**config.mk**
```make
export PLATFORM = asap7
export DESIGN_NAME = key_matrix_scan
export DESIGN_NICKNAME = d
export VERILOG_FILES = /design/src/rtl/key_matrix_scan.sv
export SDC_FILE = /design/constraint.sdc
export NUM_CORES = 1
export LEC_CHECK = 0
export BUFFER_PORTS_ARGS = -buffer_cell BUFx2_ASAP7_75t_R
export CELL_PAD_IN_SITES_DETAIL_PLACEMENT = 1
export CELL_PAD_IN_SITES_GLOBAL_PLACEMENT = 1
export CORE_MARGIN = 1
export CORE_UTILIZATION = 44
export CORNER = WC
export DETAILED_ROUTE_END_ITERATION = 16
export PLACE_DENSITY_LB_ADDON = 0.05
export SETUP_SLACK_MARGIN = 20.0
export SYNTH_ARGS = -nofsm -noshare
export SYNTH_HDL_FRONTEND = slang
export SYNTH_SLANG_ARGS = --single-unit
```
**constraint.sdc**
```tcl
# times in ps, capacitances in fF
create_clock -name clk -period 480 [get_ports clk]
set_input_delay 96 -clock clk [delete_from_list [all_inputs] [get_ports clk]]
set_output_delay 96 -clock clk [all_outputs]
set_load 1 [all_outputs]
```
**src/rtl/key_matrix_scan.sv**
```systemverilog
// 4x4 keypad scanner: one-cold row drive, 2-flop column sync, tick-based debounce, press strobe.
// Optional auto-repeat while a key is held is enabled by defining KEY_REPEAT_EN.
module key_matrix_scan #(
  parameter int unsigned SCAN_DIV   = 50000,
  parameter int unsigned DEB_TICKS  = 20,
  parameter int unsigned REP_DELAY  = 500,
  parameter int unsigned REP_PERIOD = 100
) (
  input  logic       clk,
  input  logic       rst,
  input  logic [3:0] col_in,
  output logic [3:0] row_out,
  output logic [7:0] row_col,
  output logic       key_value,
  output logic       key_busy
);

  localparam int unsigned DIV_W = $clog2(SCAN_DIV);
  localparam int unsigned DEB_W = $clog2(DEB_TICKS + 1);

  if (SCAN_DIV < 2 || DEB_TICKS < 1 || REP_DELAY < 1 || REP_PERIOD < 1) begin : g_param_check
    $error("key_matrix_scan: illegal parameter value");
  end

  typedef enum logic [1:0] {
    ST_SCAN      = 2'd0,
    ST_DEB_PRESS = 2'd1,
    ST_HELD      = 2'd2,
    ST_DEB_REL   = 2'd3
  } state_t;

  logic [3:0]       r_col_meta;
  logic [3:0]       r_col_s;
  logic [DIV_W-1:0] r_div;
  state_t           r_state;
  logic [3:0]       r_row;
  logic [3:0]       r_col_l;
  logic [DEB_W-1:0] r_deb_cnt;
  logic [7:0]       r_row_col;
  logic             r_key_value;
  logic             r_key_busy;

  state_t           w_state_nxt;
  logic [3:0]       w_row_nxt;
  logic [3:0]       w_col_l_nxt;
  logic [DEB_W-1:0] w_deb_nxt;
  logic [7:0]       w_row_col_nxt;
  logic             w_key_value_nxt;

  logic             w_tick;
  logic             w_col_valid;
  logic             w_col_idle;
  logic             w_col_same;
  logic [3:0]       w_row_rot;
  logic [DEB_W-1:0] w_deb_inc;
  logic             w_deb_done;

`ifdef KEY_REPEAT_EN
  localparam int unsigned REP_MAX = (REP_DELAY > REP_PERIOD) ? REP_DELAY : REP_PERIOD;
  localparam int unsigned REP_W   = $clog2(REP_MAX + 1);

  logic [REP_W-1:0] r_rep_cnt;
  logic             r_rep_first;
  logic [REP_W-1:0] w_rep_cnt_nxt;
  logic             w_rep_first_nxt;
  logic [REP_W-1:0] w_rep_inc;
  logic [REP_W-1:0] w_rep_limit;
  logic             w_rep_fire;

  // First re-strobe waits REP_DELAY ticks, later ones REP_PERIOD ticks.
  assign w_rep_inc   = r_rep_cnt + REP_W'(1);
  assign w_rep_limit = r_rep_first ? REP_W'(REP_DELAY) : REP_W'(REP_PERIOD);
  assign w_rep_fire  = (w_rep_inc == w_rep_limit);
`endif

  // Exactly one low column is a key; anything else reads as no key.
  always_comb begin
    unique case (r_col_s)
      4'b1110, 4'b1101, 4'b1011, 4'b0111: w_col_valid = 1'b1;
      default:                            w_col_valid = 1'b0;
    endcase
  end

  assign w_tick     = (r_div == DIV_W'(SCAN_DIV - 1));
  assign w_col_idle = (r_col_s == 4'hF);
  assign w_col_same = (r_col_s == r_col_l);
  assign w_row_rot  = {r_row[2:0], r_row[3]};
  assign w_deb_inc  = r_deb_cnt + DEB_W'(1);
  assign w_deb_done = (w_deb_inc >= DEB_W'(DEB_TICKS - 1));

  // Column synchroniser and free-running scan tick divider.
  always_ff @(posedge clk) begin
    if (rst) begin
      r_col_meta <= 4'hF;
      r_col_s    <= 4'hF;
      r_div      <= '0;
    end else begin
      r_col_meta <= col_in;
      r_col_s    <= r_col_meta;
      r_div      <= w_tick ? '0 : r_div + DIV_W'(1);
    end
  end

  // FSM state and the registers it owns.
  always_ff @(posedge clk) begin
    if (rst) begin
      r_state     <= ST_SCAN;
      r_row       <= 4'b1110;
      r_col_l     <= 4'hF;
      r_deb_cnt   <= '0;
      r_row_col   <= 8'hFF;
      r_key_value <= 1'b0;
      r_key_busy  <= 1'b0;
`ifdef KEY_REPEAT_EN
      r_rep_cnt   <= '0;
      r_rep_first <= 1'b1;
`endif
    end else begin
      r_state     <= w_state_nxt;
      r_row       <= w_row_nxt;
      r_col_l     <= w_col_l_nxt;
      r_deb_cnt   <= w_deb_nxt;
      r_row_col   <= w_row_col_nxt;
      r_key_value <= w_key_value_nxt;
      r_key_busy  <= (w_state_nxt != ST_SCAN);
`ifdef KEY_REPEAT_EN
      r_rep_cnt   <= w_rep_cnt_nxt;
      r_rep_first <= w_rep_first_nxt;
`endif
    end
  end

  // Next-state and output decode; everything advances only on a scan tick.
  always_comb begin
    w_state_nxt     = r_state;
    w_row_nxt       = r_row;
    w_col_l_nxt     = r_col_l;
    w_deb_nxt       = r_deb_cnt;
    w_row_col_nxt   = r_row_col;
    w_key_value_nxt = 1'b0;
`ifdef KEY_REPEAT_EN
    w_rep_cnt_nxt   = '0;
    w_rep_first_nxt = 1'b1;
`endif

    case (r_state)
      ST_SCAN: begin
        if (w_tick) begin
          if (w_col_valid) begin
            w_col_l_nxt = r_col_s;
            w_deb_nxt   = '0;
            w_state_nxt = ST_DEB_PRESS;
          end else begin
            w_row_nxt = w_row_rot;
          end
        end
      end

      ST_DEB_PRESS: begin
        if (w_tick) begin
          if (w_col_same) begin
            if (w_deb_done) begin
              w_row_col_nxt   = {r_row, r_col_l};
              w_key_value_nxt = 1'b1;
              w_state_nxt     = ST_HELD;
            end else begin
              w_deb_nxt = w_deb_inc;
            end
          end else begin
            w_state_nxt = ST_SCAN;
          end
        end
      end

      ST_HELD: begin
`ifdef KEY_REPEAT_EN
        w_rep_cnt_nxt   = r_rep_cnt;
        w_rep_first_nxt = r_rep_first;
`endif
        if (w_tick) begin
          if (w_col_idle) begin
            w_deb_nxt   = '0;
            w_state_nxt = ST_DEB_REL;
`ifdef KEY_REPEAT_EN
            w_rep_cnt_nxt   = '0;
            w_rep_first_nxt = 1'b1;
`endif
          end
`ifdef KEY_REPEAT_EN
          else if (w_rep_fire) begin
            w_key_value_nxt = 1'b1;
            w_rep_cnt_nxt   = '0;
            w_rep_first_nxt = 1'b0;
          end else begin
            w_rep_cnt_nxt = w_rep_inc;
          end
`endif
        end
      end

      ST_DEB_REL: begin
        if (w_tick) begin
          if (w_col_idle) begin
            if (w_deb_done) begin
              w_state_nxt = ST_SCAN;
              w_row_nxt   = w_row_rot;
            end else begin
              w_deb_nxt = w_deb_inc;
            end
          end else begin
            w_state_nxt = ST_HELD;
          end
        end
      end

      default: w_state_nxt = ST_SCAN;
    endcase
  end

  assign row_out   = r_row;
  assign row_col   = r_row_col;
  assign key_value = r_key_value;
  assign key_busy  = r_key_busy;

endmodule

```
==> run metrics, run 1 <==
outcome complete, no violations; critical-path maximum fanout 8; area grow syn2layout 14.9%; total inserted antenna cells 0; Layout Skew 10.5 ps; CTS tree built; Max Transition Viols Final 0; count of standard-cell rows 34; final antenna-violating net count 0; via total after detailed routing 2,763; period utilization 94.7%; post-detailed-route wirelength per cell 1.82 um; portion of total power attributed to sequential cells between 50% and 60%; Max Clock Freq between 2 and 2.5 GHz; HPWL after detailed placement ~580 um; total congestion overflow 0; number of I/O pins 20; M4 wirelength from detailed routing around 38 um; setup repair after global routing missed its margin yes; Static Leak 568 nW; smallest hold slack 30.7 ps; count of placed standard cells in the final layout, fillers left out 422; combinational fraction of design power 9.4%; clock period minus worst slack 455 ps; Port Buffer Count 19; clock-pin slew on the worst setup and hold paths 74 ps; first-pass iteration count of the detailed router 4; floorplan die area 133 sq um; total negative slack 0 ps; clock latency on the worst-skew pair a little under 90 ps; Final #Nets between 300 and 400; headroom to the max-slew limit between 40 and 50%; number of library cell types mapped by synthesis 33; total of warnings raised by yosys 1; clock power share 30.7%; drt drc 0; internal power summed over all cells approximately 0.12 mW; endpoints failing setup 0; via/cell ratio 6.55; pin count of the biggest net entering global routing 17; vertical extent of the die 11.5 um; routed length on M2 roughly 320 um; topmost layer with routed signal wires M5; routability congestion estimate from global placement 0.585; Sw Ratio 25.3%; number of fillers in the final layout 612; power spent charging and discharging nets 0.0409 mW; pin slew with the least headroom to its limit around 160 ps; Starting Density 46.0%; signal arrival time at the worst endpoint about 540 ps; post-synthesis area per instance 0.129 sq um; Max clock buf depth 2; startpoint type of the worst setup path flop; synthesized instance count ~310; count of max-cap constraint violations 0; number of hold-slack violations in the final timing report 0; worst reg2reg path startpoint r_div[0]; flip-flop and latch count after synthesis 49; Final Util between 50% and 60%; worst vdd rail ir drop 0.000997 V; startpoint of the worst setup timing path r_div[0]; kind of capture point of the worst setup path flop; Mapped Nets 315; width of the chip 11.5 um; global-route total usage across every layer 7.29%; vias in the first global route between 2k and 3k; critical path class reg -> reg; Core Area 86.8 sq um; cell area after technology mapping between 30 and 40 sq um; beginning of the worst hold path col_in[0]; number of DRC markers after the initial detailed-route iteration 31; Hold Path Class in -> reg; Inserted Clock Buffers 5; area of the multi-input gates 22.9 sq um; Pwr Density about 3500 nW/um^2; number of clock sinks slightly below 50; library cell used as clock root buffer BUFx2_ASAP7_75t_R; fraction of layout instances using a drive strength above 1 between 30 and 40%; M3 wire len about 400 um; wire length of the first global-routing pass 1270 um; H-tree Lvls 2; worst path required time 568 ps; total placed cells including tap cells 405; combined flip-flop and latch cell area 14.3 sq um; sequential element share of the synthesized area 35.8%; total routed wirelength between 700 and 800 um
## logic make-up (layout without fill, tap and decap cells)
family	Yosys count	after routing	share of synthesized area (%)
compound gates	51	51	17.8
xor+xnor	12	12	4.82
buf+inv	55	99	7.79
flops	49	49	35.8
simple gates	142	143	33.8
## critical path, stage by stage (launching register included)
cell,delay [ps]
DFFHQNx1_ASAP7_75t_R,101
OR4x1_ASAP7_75t_R,70
OR5x1_ASAP7_75t_R,85
OR3x1_ASAP7_75t_R,62
BUFx2_ASAP7_75t_R,53
OR3x1_ASAP7_75t_R,51
AO21x1_ASAP7_75t_R,32
## sequential cells by signal, summed over array words and instances, names as in the netlist
register	count
r_div	16
r_col_meta	4
row_out	4
r_col_s	4
key_busy	1
r_col_l	4
r_deb_cnt	5
key_value	1
r_state	2
row_col	8
## placed cells by master, fill, tap and decap left out, drive strengths merged
master / Yosys / final
BUF: 21 / 63
DFFHQN: 49 / 49
NAND2: 38 / 38
INV: 34 / 35
AND3: 21 / 21
OR2: 19 / 19
OR3: 16 / 16
AO21: 16 / 16
OR5: 12 / 12
OR4: 10 / 11
AND2: 9 / 9
OAI21: 8 / 8
XOR2: 7 / 7
AO211: 7 / 7
AND4: 6 / 6
XNOR2: 5 / 5
AOI211: 5 / 5
AND5: 5 / 5
AO31: 4 / 4
OA21: 4 / 4
NOR3: 3 / 3
NOR2: 3 / 3
AOI21: 3 / 3
OAI22: 1 / 1
OA211: 1 / 1
AO32: 1 / 1
AO33: 1 / 1
CKINVDC: 0 / 1
## metal layers
layer / track usage (%) / vias to the layer above
M7: 0 / -
M6: 0 / 0
M5: 1.36 / 0
M4: 2.00 / 14
M3: 15.5 / 87
M2: 16.3 / 1503
M1: - / 1159
## per-stage QoR
step,area [sq um],setup WS (ps),power [mW]
after global placement,43.8,29.1,0.115
after detailed placement,43.8,24.2,0.115
final,45.9,25.3,0.161
after global routing,45.9,11.6,0.167
after CTS,45.0,20.1,0.162
after floorplan,39.9,-1.81,0.112
## final timing paths
path                                      end  slack, ps  depth (start not counted)
worst max-delay path               r_col_l[0]         25                          6
worst min-delay path            r_col_meta[0]         31                          2
worst max register to register     r_col_l[0]         25                          6
worst min register to register     r_col_s[1]         66                          1
## layout make-up
class | count | area share [%]
clock buffer | 6 | 1.24
sequential | 49 | 31.2
clock inverter | 2 | 0.859
tap | 68 | 4.32
inverter | 34 | 3.24
multi-input combinational | 206 | 49.9
timing repair buffer | 57 | 9.32
## cell usage after synthesis, drive strengths merged
| master | instances | area share [%] |
|---|---|---|
| AOI21 | 3 | 0.88 |
| OA21 | 4 | 1.0 |
| AO33 | 1 | 0.37 |
| AND3 | 21 | 4.6 |
| NAND2 | 38 | 8.3 |
| AO32 | 1 | 0.29 |
| AOI211 | 5 | 2.2 |
| OA211 | 1 | 0.29 |
| OR4 | 10 | 2.6 |
| BUF | 21 | 4.1 |
| AO21 | 16 | 3.6 |
| DFFHQN | 49 | 36 |
| XOR2 | 7 | 2.8 |
| AO31 | 4 | 2.3 |
| AND2 | 9 | 2.0 |
| OR3 | 16 | 3.5 |
| INV | 34 | 3.7 |
| AND4 | 6 | 1.5 |
| OR5 | 12 | 3.5 |
| NOR2 | 3 | 0.66 |
| AO211 | 7 | 4.1 |
| NOR3 | 3 | 1.2 |
| OR2 | 19 | 4.4 |
| AND5 | 5 | 1.5 |
| OAI21 | 8 | 2.3 |
| XNOR2 | 5 | 2.0 |
| OAI22 | 1 | 0.37 |
## power by group through the flow
stage	sequential (mW)	combinational, mW	clock [mW]
global route	0.0967	0.0159	0.0542
global placement	0.100	0.0143	0
floorplan	0.100	0.0118	0
finish	0.0965	0.0152	0.0496
CTS	0.0965	0.0145	0.0506
detailed placement	0.100	0.0144	0
## timing repair
item / 4_1_cts / 5_1_grt
hold buffers: 0 / 0
endpoints found under the setup margin: 9 / 14
setup buffers: 2 / 6
cloned: 0 / 1
resized for setup: 1 / 7
pin swaps: 0 / 4
Note: power is estimated with default switching activity, not from simulation.
==> run 2: changes to the inputs <==
--- a/config.mk
+++ b/config.mk
@@ -9,7 +9,7 @@
 export CELL_PAD_IN_SITES_DETAIL_PLACEMENT = 1
 export CELL_PAD_IN_SITES_GLOBAL_PLACEMENT = 1
 export CORE_MARGIN = 1
-export CORE_UTILIZATION = 44
+export CORE_UTILIZATION = 52
 export CORNER = WC
 export DETAILED_ROUTE_END_ITERATION = 16
 export PLACE_DENSITY_LB_ADDON = 0.05
==> constraint.sdc (replaced) <==
# times in ps, capacitances in fF
create_clock -name clk -period 544 [get_ports clk]
set_input_delay 108.8 -clock clk [delete_from_list [all_inputs] [get_ports clk]]
set_output_delay 108.8 -clock clk [all_outputs]
set_load 1 [all_outputs]
==> run 2 against run 1 <==
Largest cell class unchanged; sequential share of layout area rose by 2.1 points; total power fell by 16%; setup slack gained 9.5 ps; maximum frequency down 11%; count of clock-buffer cells in the layout up 1; worst hold slack improved by 17 ps; core utilization grew 4.3 points; highest routed layer unchanged.
==> run metrics, run 2 (synthesized netlist as in run 1, its figures left out) <==
outcome complete, no violations (unchanged); Critical path buffers and inverters 0 (was 1); Final #Nets 331 (was 359); global-route total usage across every layer 7.80% (was 7.29%); M3 wire len 318 um (was 397 um); worst reg2reg path startpoint r_div[0] (unchanged); combined flip-flop and latch cell area 14.3 sq um (unchanged); Max clock buf depth 2 (unchanged); number of I/O pins 20 (unchanged); vertical extent of the die 10.8 um (was 11.5 um); largest reg by FF count r_div (unchanged); setup slack after layout 34.7 ps (was 25.3 ps); number of flip-flops under the largest register name 16 (unchanged); number of clock sinks 49 (unchanged); clock period minus worst slack 509 ps (was 455 ps); Inserted Clock Buffers 5 (unchanged); number of hold-slack violations in the final timing report 0 (unchanged); total inserted antenna cells 0 (unchanged); total negative slack 0 ps (unchanged); Layout Skew 9.34 ps (was 10.5 ps); cells along the critical path OR5x2 -> OR5x1 -> OR5x1 -> XOR2x2 -> AND2x2 (was OR4x1 -> OR5x1 -> OR3x1 -> BUFx2 -> OR3x1 -> AO21x1); via/cell ratio 6.72 (was 6.55); worst path required time 610 ps (was 568 ps); drt drc 0 (unchanged); most frequent cell on the critical path OR5x1_ASAP7_75t_R (was OR3x1_ASAP7_75t_R); setup slack, reg-to-reg 35 ps (was 25 ps); total congestion overflow 0 (unchanged); path length in cells of the critical path 5 (was 6); width of the chip 10.8 um (was 11.5 um); Hold Path Class in -> reg (unchanged); crit-path leading delay family simple AND/OR/NAND/NOR gates (unchanged); Max Clock Freq 1.96 GHz (was 2.20 GHz); Port Buffer Count 19 (unchanged); Power, Total 0.135 mW (was 0.161 mW); number of setup buffers added after CTS 0 (was 2); worst vdd rail ir drop 0.000843 V (was 0.000997 V); wire length of the first global-routing pass 1150 um (was 1270 um); routability congestion estimate from global placement 0.527 (was 0.585); routed length on M2 307 um (was 322 um); pin slew with the least headroom to its limit 179 ps (was 161 ps); total routed wirelength 687 um (was 769 um); headroom to the max-slew limit 44.1% (was 49.8%); delay of the slowest cell on the worst path 120 ps (was 101 ps); critical path class reg -> reg (unchanged); post-detailed-route wirelength per cell 1.76 um (was 1.82 um); worst hold path endpoint r_col_meta[3] (was r_col_meta[0]); Pwr Density 3140 nW/um^2 (was 3520 nW/um^2); period utilization 93.6% (was 94.7%); library cell used as clock root buffer BUFx2_ASAP7_75t_R (unchanged); endpoints failing setup 0 (unchanged); number of DRC markers after the initial detailed-route iteration 46 (was 31); kind of capture point of the worst setup path flop (unchanged); Core Area 75.1 sq um (was 86.8 sq um); floorplan die area 116 sq um (was 133 sq um); HPWL after detailed placement 539 um (was 577 um); total placed cells including tap cells 382 (was 405); setup repair after global routing missed its margin no (was yes); first-pass iteration count of the detailed router 3 (was 4); count of placed standard cells in the final layout, fillers left out 390 (was 422); Post-CTS Hold Buffers 0 (unchanged); cell type of the slowest stage on the worst timing path DFFHQNx1_ASAP7_75t_R (unchanged); Starting Density 53.1% (was 46.0%); count of max-cap constraint violations 0 (unchanged); area of the multi-input gates 22.5 sq um (was 22.9 sq um); startpoint type of the worst setup path flop (unchanged); critical-path maximum fanout 6 (was 8); clock latency on the worst-skew pair 85 ps (was 88 ps); area grow syn2layout 7.68% (was 14.9%); worst hold stages 2 (unchanged); setup slack at placement 43.0 ps (was 24.2 ps); number of fillers in the final layout 551 (was 612); Max Transition Viols Final 0 (unchanged); pin count of the biggest net entering global routing 21 (was 17); worst-case reg-to-reg path depth 5 (was 6); post-cts gate resize count 0 (was 1); Static Leak 512 nW (was 568 nW); count of standard-cell rows 32 (was 34); H-tree Lvls 2 (unchanged); clock-pin slew on the worst setup and hold paths 65 ps (was 74 ps); leading cell type in the layout, fill and taps excluded DFFHQNx1_ASAP7_75t_R (was BUFx2_ASAP7_75t_R); end of the worst register-to-register path r_div[15] (was r_col_l[0]); CTS tree built (unchanged); signal arrival time at the worst endpoint 575 ps (was 543 ps); fraction of layout instances using a drive strength above 1 30.4% (was 36.7%); M4 wirelength from detailed routing 49 um (was 38 um); via total after detailed routing 2,620 (was 2,763); final antenna-violating net count 0 (unchanged); vias in the first global route 2,589 (was 2,663); beginning of the worst hold path col_in[3] (was col_in[0]); most frequent cells in the layout DFFHQNx1_ASAP7_75t_R (49), NAND2x1_ASAP7_75t_R (38), BUFx2_ASAP7_75t_R (36), INVx1_ASAP7_75t_R (34), AND3x1_ASAP7_75t_R (21) (was BUFx2_ASAP7_75t_R (58), DFFHQNx1_ASAP7_75t_R (49), NAND2x1_ASAP7_75t_R (37), INVx1_ASAP7_75t_R (34), AND3x1_ASAP7_75t_R (20))
[run 2: report_power, final]
part	switching, mW	internal (mW)
registers	0.00113	0.0843
logic	0.00626	0.00475
clock network	0.0257	0.0120
total	0.0331	0.101
[run 2: worst max-delay path by stage]
stage	slack (ps)	startpoint	to
2_1_floorplan	62	r_div[0]	r_div[15]
3_3_place_gp	49	r_div[0]	r_div[15]
3_5_place_dp	43	r_div[0]	r_div[15]
4_1_cts	34	r_div[0]	r_div[15]
5_1_grt	22	r_div[0]	r_div[15]
6_report	35	r_div[0]	r_div[15]
[run 2: final cells by class]
| cell class | instances | share of cell area, % |
|---|---|---|
| clock inverters | 1 | 0.170 |
| clock buffers | 7 | 1.29 |
| repair buffers | 30 | 5.09 |
| multi-input cells | 205 | 52.4 |
| well taps | 64 | 4.34 |
| flip-flops and latches | 49 | 33.3 |
| inverters | 34 | 3.46 |
[run 2: worst reg2reg max path, delay by kind of cell, from the launching register on]
kind,cells,stage delay [ps]
xor gates and xnor gates,1,55
and+or+nand+nor,4,316
DFF,1,120
[run 2: per-stage QoR]
| step | util, % | cell area [sq um] | hold WS, ps |
|---|---|---|---|
| after floorplan | - | 39.9 | 67.4 |
| after global placement | 56.3 | 42.3 | 67.7 |
| after detailed placement | 56.3 | 42.3 | 68.3 |
| after CTS | 57.2 | 43.0 | 46.3 |
| after global routing | 57.2 | 43.0 | 39.7 |
| final | 57.2 | 43.0 | 48.1 |
[run 2: metal layers]
| layer | global-route usage [%] | share of wire [%] | vias to the layer above |
|---|---|---|---|
| M7 | 0 | 0 | - |
| M6 | 0 | 0 | 0 |
| M3 | 14.9 | 46 | 78 |
| M1 | - | - | 1100 |
| M5 | 2.27 | 1.7 | 0 |
| M4 | 2.30 | 7.1 | 10 |
| M2 | 18.6 | 45 | 1432 |
